**config.mk**
```make
export PLATFORM = asap7
export DESIGN_NAME = alu_cmd_ctrl
export DESIGN_NICKNAME = d
export VERILOG_FILES = /design/src/rtl/alu_ctrl_pkg.sv /design/src/rtl/alu_res_serializer.sv /design/src/rtl/alu_cmd_ctrl.sv
export SDC_FILE = /design/constraint.sdc
export NUM_CORES = 1
export LEC_CHECK = 0
export BUFFER_PORTS_ARGS = -buffer_cell BUFx4_ASAP7_75t_R
export CAP_MARGIN = 20
export CELL_PAD_IN_SITES_DETAIL_PLACEMENT = 1
export CELL_PAD_IN_SITES_GLOBAL_PLACEMENT = 1
export CORE_MARGIN = 1
export CORE_UTILIZATION = 41
export CORNER = BC
export DETAILED_ROUTE_END_ITERATION = 10
export PLACE_DENSITY_LB_ADDON = 0.12
export SETUP_SLACK_MARGIN = 5.0
export SLEW_MARGIN = 40
export SYNTH_ARGS = -nofsm -noshare
export SYNTH_HDL_FRONTEND = slang
export SYNTH_HIERARCHICAL = 1
export SYNTH_MINIMUM_KEEP_SIZE = 0
export SYNTH_SLANG_ARGS = --single-unit
```
**constraint.sdc**
```tcl
# times in ps, capacitances in fF
create_clock -name CLK -period 270 [get_ports CLK]
set_input_delay 27 -clock CLK [delete_from_list [all_inputs] [get_ports CLK]]
set_output_delay 27 -clock CLK [all_outputs]
set_load 10 [all_outputs]
```
**src/rtl/alu_ctrl_pkg.sv**
```systemverilog
// Shared definitions for the ALU command sequencer: FSM state encoding,
// ALU function-group codes and per-group result byte counts.
package alu_ctrl_pkg;

  typedef enum logic [1:0] {
    IDLE  = 2'b00,
    ISSUE = 2'b01,
    WAIT  = 2'b10,
    SEND  = 2'b11
  } state_t;

  localparam logic [1:0] GRP_ARITH = 2'b00;
  localparam logic [1:0] GRP_LOGIC = 2'b01;
  localparam logic [1:0] GRP_CMP   = 2'b10;
  localparam logic [1:0] GRP_SHIFT = 2'b11;

  localparam int ARITH_BYTES  = 4;
  localparam int NARROW_BYTES = 2;

  // Arithmetic results use the full double-width result; all other groups
  // only produce meaningful data in the low operand-width bits.
  function automatic logic is_wide_group(input logic [1:0] grp);
    return (grp == GRP_ARITH);
  endfunction

endpackage

```
**src/rtl/alu_res_serializer.sv**
```systemverilog
// Result serializer: captures an ALU result plus a byte count, then presents
// the bytes LSB-first on a valid/ready stream. last_done pulses (combinational)
// on the handshake of the final byte so the controller can return to idle.
module alu_res_serializer #(
  parameter int RES_WIDTH  = 32,
  parameter int BYTE_WIDTH = 8,
  localparam int NBYTES    = RES_WIDTH / BYTE_WIDTH,
  localparam int IDX_W     = $clog2(NBYTES),
  localparam int CNT_W     = $clog2(NBYTES + 1)
) (
  input  logic                  clk,
  input  logic                  rst_n,
  input  logic                  load,
  input  logic [RES_WIDTH-1:0]  load_res,
  input  logic [CNT_W-1:0]      load_cnt,
  output logic [BYTE_WIDTH-1:0] tx_data,
  output logic                  tx_valid,
  input  logic                  tx_ready,
  output logic                  last_done
);

  logic [RES_WIDTH-1:0]  res_q, res_d;
  logic [IDX_W-1:0]      idx_q, idx_d;
  logic [CNT_W-1:0]      cnt_q, cnt_d;
  logic [BYTE_WIDTH-1:0] data_q, data_d;
  logic                  valid_q, valid_d;
  logic [BYTE_WIDTH-1:0] res_bytes [NBYTES];
  logic                  hs;
  logic                  is_last;

  genvar gi;
  generate
    for (gi = 0; gi < NBYTES; gi++) begin : g_bytes
      assign res_bytes[gi] = res_q[gi*BYTE_WIDTH +: BYTE_WIDTH];
    end
  endgenerate

  assign hs        = valid_q & tx_ready;
  assign is_last   = ((CNT_W'(idx_q) + CNT_W'(1)) == cnt_q);
  assign last_done = hs & is_last;
  assign tx_data   = data_q;
  assign tx_valid  = valid_q;

  // Next-state: load presents byte 0 immediately; each handshake advances
  // the index, and the byte register only changes on a handshake so the
  // output is stable under backpressure.
  always_comb begin
    res_d   = res_q;
    idx_d   = idx_q;
    cnt_d   = cnt_q;
    data_d  = data_q;
    valid_d = valid_q;
    if (load) begin
      res_d   = load_res;
      idx_d   = '0;
      cnt_d   = load_cnt;
      data_d  = load_res[BYTE_WIDTH-1:0];
      valid_d = 1'b1;
    end else if (hs) begin
      if (is_last) begin
        valid_d = 1'b0;
      end else begin
        idx_d  = idx_q + 1'b1;
        data_d = res_bytes[idx_d];
      end
    end
  end

  // Serializer state registers with synchronous active-low reset.
  always_ff @(posedge clk) begin
    if (!rst_n) begin
      res_q   <= '0;
      idx_q   <= '0;
      cnt_q   <= '0;
      data_q  <= '0;
      valid_q <= 1'b0;
    end else begin
      res_q   <= res_d;
      idx_q   <= idx_d;
      cnt_q   <= cnt_d;
      data_q  <= data_d;
      valid_q <= valid_d;
    end
  end

endmodule

```
**src/rtl/alu_cmd_ctrl.sv**
```systemverilog
// ALU command sequencer: accepts one command, drives the ALU until its result
// is valid, then streams the result bytes LSB-first to the TX path.
// Optional build macro ALU_TIMEOUT_EN adds a WAIT-state watchdog that pulses
// ERR and abandons the command if the ALU never answers.
module alu_cmd_ctrl
  import alu_ctrl_pkg::*;
#(
  parameter int DATA_WIDTH     = 16,
  parameter int FUN_WIDTH      = 4,
  parameter int BYTE_WIDTH     = 8,
  parameter int TIMEOUT_CYCLES = 8
) (
  input  logic                    CLK,
  input  logic                    RST,
  input  logic                    CMD_Valid,
  output logic                    CMD_Ready,
  input  logic [FUN_WIDTH-1:0]    CMD_FUN,
  input  logic [DATA_WIDTH-1:0]   CMD_A,
  input  logic [DATA_WIDTH-1:0]   CMD_B,
  output logic [DATA_WIDTH-1:0]   ALU_A,
  output logic [DATA_WIDTH-1:0]   ALU_B,
  output logic [FUN_WIDTH-1:0]    ALU_FUN,
  output logic                    ALU_EN,
  input  logic [2*DATA_WIDTH-1:0] ALU_OUT,
  input  logic                    ALU_OUT_Valid,
  output logic [BYTE_WIDTH-1:0]   TX_DATA,
  output logic                    TX_Valid,
  input  logic                    TX_Ready,
  output logic                    Busy,
  output logic                    ERR
);

  localparam int RES_BYTES = (2 * DATA_WIDTH) / BYTE_WIDTH;
  localparam int BCNT_W    = $clog2(RES_BYTES + 1);

  state_t                  state_q, state_d;
  logic [DATA_WIDTH-1:0]   alu_a_q, alu_a_d;
  logic [DATA_WIDTH-1:0]   alu_b_q, alu_b_d;
  logic [FUN_WIDTH-1:0]    alu_fun_q, alu_fun_d;
  logic                    alu_en_q, alu_en_d;
  logic                    err_q, err_d;
  logic                    cmd_hs;
  logic                    ser_load;
  logic [BCNT_W-1:0]       ser_cnt;
  logic                    ser_done;

`ifdef ALU_TIMEOUT_EN
  localparam int TO_W = $clog2(TIMEOUT_CYCLES + 1);
  logic [TO_W-1:0] to_cnt_q, to_cnt_d;
`else
  logic [31:0] unused_timeout_cfg;
  assign unused_timeout_cfg = TIMEOUT_CYCLES;
`endif

  assign CMD_Ready = RST & (state_q == IDLE);
  assign Busy      = RST & (state_q != IDLE);
  assign cmd_hs    = CMD_Valid & CMD_Ready;
  assign ALU_A     = alu_a_q;
  assign ALU_B     = alu_b_q;
  assign ALU_FUN   = alu_fun_q;
  assign ALU_EN    = alu_en_q;
  assign ERR       = err_q;
  assign ser_cnt   = is_wide_group(alu_fun_q[3:2]) ? BCNT_W'(ARITH_BYTES)
                                                   : BCNT_W'(NARROW_BYTES);

  alu_res_serializer #(
    .RES_WIDTH  (2 * DATA_WIDTH),
    .BYTE_WIDTH (BYTE_WIDTH)
  ) u_ser (
    .clk       (CLK),
    .rst_n     (RST),
    .load      (ser_load),
    .load_res  (ALU_OUT),
    .load_cnt  (ser_cnt),
    .tx_data   (TX_DATA),
    .tx_valid  (TX_Valid),
    .tx_ready  (TX_Ready),
    .last_done (ser_done)
  );

  // Sequencer next-state: latch command, enable ALU, wait for its result
  // (or watchdog expiry), hand the result to the serializer.
  always_comb begin
    state_d   = state_q;
    alu_a_d   = alu_a_q;
    alu_b_d   = alu_b_q;
    alu_fun_d = alu_fun_q;
    alu_en_d  = alu_en_q;
    err_d     = 1'b0;
    ser_load  = 1'b0;
`ifdef ALU_TIMEOUT_EN
    to_cnt_d  = to_cnt_q;
`endif
    case (state_q)
      IDLE: begin
        if (cmd_hs) begin
          alu_a_d   = CMD_A;
          alu_b_d   = CMD_B;
          alu_fun_d = CMD_FUN;
          alu_en_d  = 1'b1;
          state_d   = ISSUE;
        end
      end
      ISSUE: begin
        alu_en_d = 1'b1;
        state_d  = WAIT;
`ifdef ALU_TIMEOUT_EN
        to_cnt_d = '0;
`endif
      end
      WAIT: begin
        // A valid result takes priority over a watchdog expiry in the same cycle.
        if (ALU_OUT_Valid) begin
          ser_load = 1'b1;
          alu_en_d = 1'b0;
          state_d  = SEND;
        end
`ifdef ALU_TIMEOUT_EN
        else if (to_cnt_q == TO_W'(TIMEOUT_CYCLES - 1)) begin
          err_d    = 1'b1;
          alu_en_d = 1'b0;
          state_d  = IDLE;
        end else begin
          to_cnt_d = to_cnt_q + 1'b1;
        end
`endif
      end
      SEND: begin
        if (ser_done) begin
          state_d = IDLE;
        end
      end
      default: state_d = IDLE;
    endcase
  end

  // Sequencer registers; reset abandons any command in progress.
  always_ff @(posedge CLK) begin
    if (!RST) begin
      state_q   <= IDLE;
      alu_a_q   <= '0;
      alu_b_q   <= '0;
      alu_fun_q <= '0;
      alu_en_q  <= 1'b0;
      err_q     <= 1'b0;
`ifdef ALU_TIMEOUT_EN
      to_cnt_q  <= '0;
`endif
    end else begin
      state_q   <= state_d;
      alu_a_q   <= alu_a_d;
      alu_b_q   <= alu_b_d;
      alu_fun_q <= alu_fun_d;
      alu_en_q  <= alu_en_d;
      err_q     <= err_d;
`ifdef ALU_TIMEOUT_EN
      to_cnt_q  <= to_cnt_d;
`endif
    end
  end

endmodule

```
Word-level counts from Yosys, hierarchy flattened
Index checks and enable logic that the tools add are counted.

Register bits after elaboration: 85. Input bits: 73. Output and inout bits: 49. Word-level logic and storage cells: 61.

Bitwise logic cells: 8. Add/subtract/negate cells: 2. Multiplexer cells: 19. Reductions and logical operators: 13. $lt $le $gt $ge: 1. Eq/ne operators: 8.

Operators by type and width (number): 8-bit 2-to-1 mux (5); 8-bit binary-select mux with 2-bit select (1); 2-bit inequality test (second input constant) (4); 2-bit one-hot mux with 4 select lines (1); 2-bit AND reduction (4); 1-bit 2-to-1 mux (7); 2-bit 2-to-1 mux (3); 3-bit AND reduction (2); 2-bit nonzero test (3); 1-bit AND (5); 2-bit == test (second input constant) (2); 2-bit zero test (2); 2-bit by 1-bit adder with 3-bit output (second input constant) (1); 3-bit == test (1); 3-bit greater-or-equal comparator (second input constant) (1); 3-bit 2-to-1 mux (1); 2-bit inverter with 3-bit output (1); 1-bit one-hot mux with 3 select lines (1); 3-bit nonzero test (1); 2-bit by 1-bit adder with 2-bit output (second input constant) (1); 2-bit by 1-bit == test with 1-bit output (second input constant) (1); 1-bit inverter (2); 2-bit OR reduction (1).

Longest topological paths before layout
Gate-level depths: netlist of the first run.

Depth after elaboration: 8. Mapped depth: 10. Mapped depth without buffers: 7.

Hierarchy
Netlist of the first run, hierarchy kept.

Modules (own cells, without submodules): alu_res_serializer (times used 1, sequential area each 13.414 sq um, area each 31.989 sq um, cells each 250); alu_cmd_ctrl (times used 1, sequential area each 11.372 sq um, area each 23.401 sq um, cells each 180).

Least setup slack after synthesis of the first run
Ideal clock, no wire load.

Path type: reg2reg. From: reg state_q[0]. To: reg u_ser.cnt_q[2]. Path slack: 54.7 ps. Data required time: 259.9 ps. Library setup time: 10.1 ps. Cell stages (with the launch flop): 11. Arrival: 205.2 ps. Clock period less this slack: 215.3 ps. Buffers on the path: 5. Path through: DFFHQNx1 -> BUFx3 -> NAND2x1 -> NOR2x1 -> BUFx3 -> INVx1 -> BUFx2 -> BUFx3 -> BUFx3 -> NAND2x1 -> OA211x2.

Word-level cells in the longest chain between the ends: 2.

Ends and longest elaborated chain: start: declaration (line alu_cmd_ctrl.sv:36) `state_t state_q, state_d;`; start signal: assignment (line alu_cmd_ctrl.sv:150) `state_q <= state_d;`; 2-bit == test (line alu_cmd_ctrl.sv:94) `case (state_q)`; 1-bit 2-to-1 mux (line alu_cmd_ctrl.sv:94); via ser_load (line alu_cmd_ctrl.sv:43) `logic ser_load;`; end signal: assignment (line alu_res_serializer.sv:80) `cnt_q <= cnt_d;`; end: declaration (line alu_res_serializer.sv:24) `logic [CNT_W-1:0] cnt_q, cnt_d;`.

The timed path passes the listed nets, and every way through them passes these cells. A chain may end at the register's enable or synchronous reset.

Worst setup path after layout of the first run
From: reg state_q[0]. To: reg u_ser.res_q[26].

Word-level cells in the longest chain between the ends: 2.

Ends and longest elaborated chain: 2-bit == test (line alu_cmd_ctrl.sv:94); 1-bit 2-to-1 mux (line alu_cmd_ctrl.sv:94); via ser_load (line alu_cmd_ctrl.sv:43); end signal: assignment (line alu_res_serializer.sv:78) `res_q <= res_d;`; end: declaration (line alu_res_serializer.sv:22) `logic [RES_WIDTH-1:0] res_q, res_d;`.

The timed path passes the listed nets, and every way through them passes these cells.

==> flow_summary.toml, run 1 <==
[finish]
final_util_pct = 53.9
num_antenna_cells = 0
fillers = 939
multi_input_area_um2 = 24.2
area_growth_pct = 27.6
design_area_um2 = 70.7
seqCellArea_um2 = 24.8
instances_no_fill = 639
final_net_count = 625
drive_gt1_share_pct = 47.4

[sta]
finalSetupViolations = 0
period_minus_slack_ps = 232
hold_viol_final = 0
fin_setup_tns_ps = 0
slew_violations = 0
fin_crit_sh_pct = 85.8
slew_headroom_pct = 65.4
hold_ws_ps = 3.40
max_freq_ghz = 4.32
worst_pin_slew_ps = 111
rsz0062_at_grt = "no"
layout_setup_ws_ps = 38.4
finClkSkew_ps = 2.34

[clock_network]
clock-sinks = 85
clock_latency_ps = 47
cts_buffers = 9
cts_tree = "done"
clk_path_buf_depth = 2
cts-htree-levels = 3
clock-root-buffer = "BUFx4"
cts.clk_slew.worst_paths_ps = 18

[place]
dp_hpwl_um = 883
port_buffers = 120
dpl.cell_count = 610
gp_congestion = 0.531
pre_cts_ws_ps = 33.4
post_dp_cell_area_um2 = 67.9

[setup_path]
cp_slowest_cell = "INVx2"
reg2reg_depth = 6
cp.depth = 6
path_cells = "NAND2x1 -> NOR2x1 -> INVx2 -> BUFx3 -> NAND2x1 -> OA211x2"
timing.rr.end = "u_ser/res_q[26]$_SDFFE_PN0P_"
arrival_ps = 277
critPathMaxStageDelay_ps = 51
cp-end-kind = "register"
start_kind = "register"
regToRegStartpoint = "state_q[0]$_SDFFE_PN0P_"
crit_buf_inv = 2
cp_max_fo = 26
crit_top_cell = "NAND2x1"
required_ps = 316
crit_type = "register to register"
cp-endpoint = "u_ser/res_q[26]$_SDFFE_PN0P_"
crit_start = "state_q[0]$_SDFFE_PN0P_"
crit_family = "buffers and inverters"
r2r_slack_ps = 38

[global_routing]
grt_max_degree = 50
grt_usage_pct = 8.13
grt_pass1_wl_mm = 1.89
grt_pass1_vias = 4063
grt_remaining_overflow = 0

[logic_synthesis]
yosysSeqAreaShare_pct = 44.7
synth-async-reset-ratio_pct = 0
synth.cells.most_frequent = "DFFHQNx1, OA211x2, NAND2x1, INVx1, BUFx2"
avgSynthCellArea_um2 = 0.129
synth_top_cell_by_area = "DFFHQNx1"
ys_top_cells_by_area = "DFFHQNx1, OA211x2, NAND2x1"
yosysTopAreaCellShare_pct = 44.7
synth.most_common_cell = "DFFHQNx1"
yosysWarningCount = 33
ys_seq_elements = 85
synthFlopType = "DFFHQNx1"
synth.distinct_cells = 28
synth_cells = 430
syn-cell-area_um2 = 55.4

[floorplan]
die_x_um = 13.6
ios = 122
fp.dieArea_um2 = 186
die_h_um = 13.6
start_util_pct = 42.3
core_area_um2 = 131
row_count = 42

[detailed_routing]
dr.pass1.iters = 4
route.detailed.drc = 0
via_count = 4103
ant_nets = 0
drt_iter0_drc = 84
wl_per_cell_um = 1.87
viasPerCell = 6.42
routed_wl_mm = 1.20

[power]
p_total_mw = 1.20
ir_drop_uv = 4290
leakagePower_nw = 45.4
cellPowerDensity_nw_per_um2 = 17000

[hold_path]
hold_depth = 2
hold_class = "primary input to register"

[status]
status = "finished clean"

[run]
max-cap-violations = 0
cells by family (layout without fill, tap and decap cells):
kind of cell / Yosys count / count (layout) / synth area share, %
AND/OR/NAND/NOR: 123 / 123 / 20.3
flip-flops: 85 / 85 / 44.7
AO/OA/AOI/OAI: 113 / 113 / 22.9
XOR/XNOR: 2 / 2 / 0.605
other: 1 / 2 / 0.0790
buffers and inverters: 106 / 230 / 11.4
layer usage:
metal  global-route usage [%]  routed length (um)  share of wire [%]
M7                          0                   0                  0
M6                          0                   0                  0
M5                       4.04                  72                6.0
M4                       3.61                 112                9.3
M3                       14.8                 538                 45
M2                       17.7                 476                 40
repair_timing:
item,in CTS,in global routing
setup endpoints to repair,0,0
setup buffers,0,0
gates resized for setup,0,0
endpoints found under the hold margin,0,15
hold buffers,0,15
worst min-delay path by stage:
stage,startpoint,to,slack (ps)
6_report,ALU_OUT[16],u_ser/res_q[16]$_SDFFE_PN0P_,3
4_1_cts,ALU_OUT[16],u_ser/res_q[16]$_SDFFE_PN0P_,1
3_3_place_gp,ALU_EN$_SDFFE_PN0P_,ALU_EN$_SDFFE_PN0P_,47
2_1_floorplan,RST,state_q[0]$_SDFFE_PN0P_,30
5_1_grt,ALU_OUT[14],u_ser/res_q[14]$_SDFFE_PN0P_,0.02
3_5_place_dp,ALU_EN$_SDFFE_PN0P_,ALU_EN$_SDFFE_PN0P_,47
cell type report:
| type | instances | share of cell area, % |
|---|---|---|
| repair buffers | 146 | 20.2 |
| multi-input cells | 238 | 34.3 |
| tie cells | 2 | 0.124 |
| flip-flops and latches | 85 | 35.1 |
| clock buffers | 14 | 2.39 |
| well taps | 84 | 3.47 |
| inverters | 70 | 4.39 |
power by group:
| part | leakage (nW) | switching, mW | internal (mW) |
|---|---|---|---|
| Sequential | 13.8 | 0.0266 | 0.529 |
| Clock | 1.36 | 0.154 | 0.152 |
| Combinational | 30.2 | 0.187 | 0.154 |
placed cells by master (no fill, tap or decap):
cell      count
NAND2x1      76
TIELOx1       2
XNOR2x2       1
OAI21x1       1
OR3x1         9
INVx2         3
BUFx12        2
XNOR2x1       1
AND3x1        4
OR2x2         2
DFFHQNx1     85
OA21x2        6
AO32x1        6
BUFx4       129
AO221x1       1
AND5x1        2
NAND3x2       1
NOR2x1        9
AOI21x1       4
AND2x2        9
NAND2x2       1
OR4x1         1
BUFx3        11
BUFx2        16
OA211x2      80
AND4x1        9
INVx1        67
AO21x1       15
BUFx4f        2
sequential cells by signal (all words and copies together) (netlist names):
register        cells
u_ser/res_q        32
ALU_B              16
ALU_EN              1
u_ser/tx_data       8
ALU_A              16
u_ser/idx_q         2
ALU_FUN             4
u_ser/tx_valid      1
state_q             2
u_ser/cnt_q         3
Power figures use the tool's default switching activity.
==> run 2, diff against run 1 <==
--- a/config.mk
+++ b/config.mk
@@ -5,7 +5,7 @@
 export SDC_FILE = /design/constraint.sdc
 export NUM_CORES = 1
 export LEC_CHECK = 0
-export BUFFER_PORTS_ARGS = -buffer_cell BUFx4_ASAP7_75t_R
+export BUFFER_PORTS_ARGS = -buffer_cell BUFx2_ASAP7_75t_R
 export CAP_MARGIN = 20
 export CELL_PAD_IN_SITES_DETAIL_PLACEMENT = 1
 export CELL_PAD_IN_SITES_GLOBAL_PLACEMENT = 1
@@ -15,7 +15,7 @@
 export DETAILED_ROUTE_END_ITERATION = 10
 export PLACE_DENSITY_LB_ADDON = 0.12
 export SETUP_SLACK_MARGIN = 5.0
-export SLEW_MARGIN = 40
+export SLEW_MARGIN = 0
 export SYNTH_ARGS = -nofsm -noshare
 export SYNTH_HDL_FRONTEND = slang
 export SYNTH_HIERARCHICAL = 1
==> constraint.sdc (replaced) <==
# times in ps, capacitances in fF
create_clock -name CLK -period 216 [get_ports CLK]
set_input_delay 21.6 -clock CLK [delete_from_list [all_inputs] [get_ports CLK]]
set_output_delay 21.6 -clock CLK [all_outputs]
set_load 10 [all_outputs]
==> flow_summary.toml, run 2 (same netlist as run 1, synthesis figures left out) <==
[finish]
final_net_count = 687
layout_commonest_cell = "BUFx2"
area_growth_pct = 29.9
largest-register = "u_ser/res_q"
final_util_pct = 54.9
layout_common_cells = "BUFx2, DFFHQNx1, OA211x2"
num_antenna_cells = 0
largest_reg_flops = 32
design_area_um2 = 72.0
drive_gt1_share_pct = 52.8

[place]
gp_congestion = 0.527
port_buffers = 120
pre_cts_ws_ps = 8.95
post_dp_cell_area_um2 = 65.5
dp_hpwl_um = 910

[clock_network]
cts.clk_slew.worst_paths_ps = 17
clk_path_buf_depth = 2
cts_buffers = 9
clock_latency_ps = 47
cts_tree = "done"
cts-htree-levels = 3
clock-sinks = 85
clock-root-buffer = "BUFx4"

[global_routing]
grt_pass1_wl_mm = 2.03
gr-usage-m3_pct = 16.8
grt_util_m2_pct = 18.1
grt_pass1_vias = 4554
grt_max_degree = 37
grt_usage_pct = 8.63
grt-busiest-layer = "M2"
grt_remaining_overflow = 0
gr-usage-m4_pct = 3.17

[detailed_routing]
dr.pass1.iters = 3
route.detailed.drc = 0
via_count = 4370
dr_wl_m4_um = 90
wl_m3_um = 590
viasPerCell = 6.23
routed_wl_mm = 1.28
wl_per_cell_um = 1.82
ant_nets = 0
wl_m2_um = 517
drt_iter0_drc = 114

[run]
max-cap-violations = 0

[sta]
hold_viol_final = 0
fin_crit_sh_pct = 90.8
max_freq_ghz = 5.10
fin_setup_tns_ps = 0
period_minus_slack_ps = 196
finClkSkew_ps = 2.60
slew_violations = 0
finalSetupViolations = 0
worst_pin_slew_ps = 69.0
slew_headroom_pct = 78.4
layout_setup_ws_ps = 19.9
hold_ws_ps = 2.64
rsz0062_at_grt = "no"

[floorplan]
row_count = 42
die_h_um = 13.6
ios = 122
start_util_pct = 42.3
fp.dieArea_um2 = 186
core_area_um2 = 131
die_x_um = 13.6

[status]
status = "finished clean"

[hold_path]
hold_class = "primary input to register"

[setup_path]
r2r_slack_ps = 20
cp_max_fo = 13
required_ps = 263
crit_type = "register to register"
start_kind = "register"
arrival_ps = 243
cp-end-kind = "register"

[power]
ir_drop_uv = 5290
leakagePower_nw = 45.3
cellPowerDensity_nw_per_um2 = 20100
-- run 2: cell count changes in the layout (fill, tap and decap cells not counted), moves of 2 or more --
cell,delta
BUFx12,-2
BUFx2,+173
BUFx4,-120
BUFx3,+3
BUFx6f,+6
-- run 2: final timing paths --
kind | from | cells after the start | end
worst min register to register | ALU_EN$_SDFFE_PN0P_ | 2 | ALU_EN$_SDFFE_PN0P_
worst min-delay path | CMD_Valid | 3 | state_q[0]$_SDFFE_PN0P_
worst max-delay path | state_q[0]$_SDFFE_PN0P_ | 8 | u_ser/tx_data[1]$_SDFFE_PN0P_
worst max register to register | state_q[0]$_SDFFE_PN0P_ | 8 | u_ser/tx_data[1]$_SDFFE_PN0P_
-- run 2: metal layers --
metal	share of wire, %	vias up
M1	-	1794
M2	41	2311
M3	46	188
M4	7.1	77
M5	6.1	0
M6	0	0
M7	0	-
-- run 2: layout make-up --
| cell class | count | area, um2 |
|---|---|---|
| inverter | 70 | 3.11 |
| tie | 2 | 0.0875 |
| timing repair buffer | 208 | 15.8 |
| fill | 990 | 59.1 |
| tap | 84 | 2.45 |
| sequential | 85 | 24.8 |
| multi-input combinational | 238 | 24.3 |
| clock buffer | 13 | 1.34 |
| clock inverter | 1 | 0.0729 |
-- run 2: critical path: stages (launching register included) --
cell	delay [ps]
DFFHQNx1	42
NAND2x1	15
NOR2x2	18
BUFx6f	20
NOR2x1	13
AO32x1	24
OR3x1	21
AO21x1	15
OA211x2	25
-- run 2: what timing repair did --
action / 4_1_cts / 5_1_grt
hold buffers: 67 / 1
resized for setup: 0 / 1
endpoints found under the setup margin: 0 / 1
endpoints found under the hold margin: 67 / 1
setup buffers: 0 / 0
-- run 2: power breakdown --
part           total [mW]  leakage, nW  switching (mW)  internal, mW
logic               0.414         30.4           0.241         0.173
registers           0.694         13.8          0.0335         0.661
clock network       0.338         1.04           0.196         0.141
total                1.45         45.3           0.471         0.975
-- run 2: stage by stage --
| stage | total power, mW | cells |
|---|---|---|
| finish | 1.45 | 701 |
| global route | 1.48 | 701 |
| CTS | 1.45 | 700 |
| detailed placement | 1.10 | 619 |
| global placement | 1.10 | 619 |
| floorplan | 1.02 | 431 |
==> run 3, diff against run 2 <==
==> constraint.sdc (replaced) <==
# times in ps, capacitances in fF
create_clock -name CLK -period 216 [get_ports CLK]
set_input_delay 43.2 -clock CLK [delete_from_list [all_inputs] [get_ports CLK]]
set_output_delay 43.2 -clock CLK [all_outputs]
set_load 10 [all_outputs]
==> flow_summary.toml, run 3 (same netlist as run 1, synthesis figures left out) <==
[status]
status = "finished clean"

[detailed_routing]
routed_wl_mm = 1.19
drt_iter0_drc = 135
wl_per_cell_um = 1.89
route.detailed.drc = 0
dr_wl_m4_um = 90
wl_m2_um = 476
dr.pass1.iters = 3
ant_nets = 0
viasPerCell = 6.45
via_count = 4079
wl_m3_um = 528

[finish]
layout_common_cells = "BUFx2, DFFHQNx1, OA211x2"
largest_reg_flops = 32
largest-register = "u_ser/res_q"
num_antenna_cells = 0
layout_commonest_cell = "BUFx2"
instances_no_fill = 632
drive_gt1_share_pct = 46.7
fillers = 959
area_growth_pct = 21.2
final_util_pct = 51.2
final_net_count = 616

[sta]
hold_viol_final = 0
slew_violations = 0
rsz0062_at_grt = "no"
finClkSkew_ps = 2.67
slew_headroom_pct = 77.3
max_freq_ghz = 4.89
hold_ws_ps = 12.5
finalSetupViolations = 0
fin_setup_tns_ps = 0
worst_pin_slew_ps = 72.7
fin_crit_sh_pct = 94.7
period_minus_slack_ps = 205

[global_routing]
grt_pass1_wl_mm = 1.92
grt_remaining_overflow = 0
grt_usage_pct = 8.25
grt_max_degree = 66
grt_pass1_vias = 4186

[clock_network]
clk_path_buf_depth = 2
cts-htree-levels = 3
cts_buffers = 9
cts_tree = "done"
clock-sinks = 85
clock-root-buffer = "BUFx4"
clock_latency_ps = 48
cts.repair.resized = 0
ctsHoldBuffers = 0
cts.clk_slew.worst_paths_ps = 20
post-cts-setup-buffer-count = 0

[floorplan]
ios = 122
die_h_um = 13.6
row_count = 42
die_x_um = 13.6
fp.dieArea_um2 = 186
start_util_pct = 42.3
core_area_um2 = 131

[setup_path]
cp-endpoint = "CMD_Ready"
cp.depth = 3
r2r_slack_ps = 16
path_cells = "BUFx3 -> AND3x1 -> BUFx2"
timing.rr.end = "u_ser/tx_data[4]$_SDFFE_PN0P_"
start_kind = "register"
cp_max_fo = 7
crit_start = "state_q[1]$_SDFFE_PN0P_"
crit_type = "register to output port"
cp_slowest_cell = "DFFHQNx1"
cp-end-kind = "output port"
required_ps = 173
crit_family = "buffers and inverters"
critPathMaxStageDelay_ps = 42
crit_buf_inv = 2
arrival_ps = 161
reg2reg_depth = 6
regToRegStartpoint = "u_ser/idx_q[1]$_SDFFE_PP0P_"

[place]
dpl.cell_count = 616
gp_congestion = 0.545
dp_hpwl_um = 886
port_buffers = 120

[run]
max-cap-violations = 0

[power]
p_total_mw = 1.45
ir_drop_uv = 6390
leakagePower_nw = 42.3
cellPowerDensity_nw_per_um2 = 21600

[hold_path]
hold_class = "primary input to register"
==> run 3: per-layer routing <==
metal  share of wire, %  GRT usage, %
M7                    0             0
M6                    0             0
M5                  8.1          5.35
M4                  7.5          3.13
M3                   44          14.6
M2                   40          17.9
==> run 3: worst min path at each step <==
stage | start | endpoint | slack [ps] | cells after the start
finish | CMD_A[11] | ALU_A[11]$_SDFFE_PN0P_ | 13 | 2
global route | ALU_OUT[26] | u_ser/res_q[26]$_SDFFE_PN0P_ | 10 | 2
CTS | ALU_OUT[25] | u_ser/res_q[25]$_SDFFE_PN0P_ | 12 | 2
detailed placement | ALU_EN$_SDFFE_PN0P_ | ALU_EN$_SDFFE_PN0P_ | 46 | 2
global placement | ALU_EN$_SDFFE_PN0P_ | ALU_EN$_SDFFE_PN0P_ | 46 | 2
floorplan | RST | state_q[0]$_SDFFE_PN0P_ | 46 | 2
==> run 3: through the flow <==
stage	setup slack, ps	cell area, um2
3_5_place_dp	-0.691	65.4
4_1_cts	9.64	67.1
2_1_floorplan	5.56	55.6
5_1_grt	5.22	67.1
3_3_place_gp	2.40	65.4
6_report	11.5	67.1
==> run 3: power by group <==
group	switching, mW	leakage (nW)	internal (mW)	total, mW
logic	0.232	27.2	0.155	0.387
clock network	0.195	1.26	0.176	0.371
registers	0.0331	13.8	0.661	0.694
==> run 3: final cells by class <==
cell class / instances / area, um2 / share of cell area, %
inverter: 70 / 3.11 / 4.63
multi-input combinational: 238 / 24.2 / 36.1
tie: 2 / 0.0875 / 0.130
timing repair buffer: 137 / 10.8 / 16.0
tap: 84 / 2.45 / 3.65
sequential: 85 / 24.8 / 36.9
clock buffer: 16 / 1.68 / 2.50
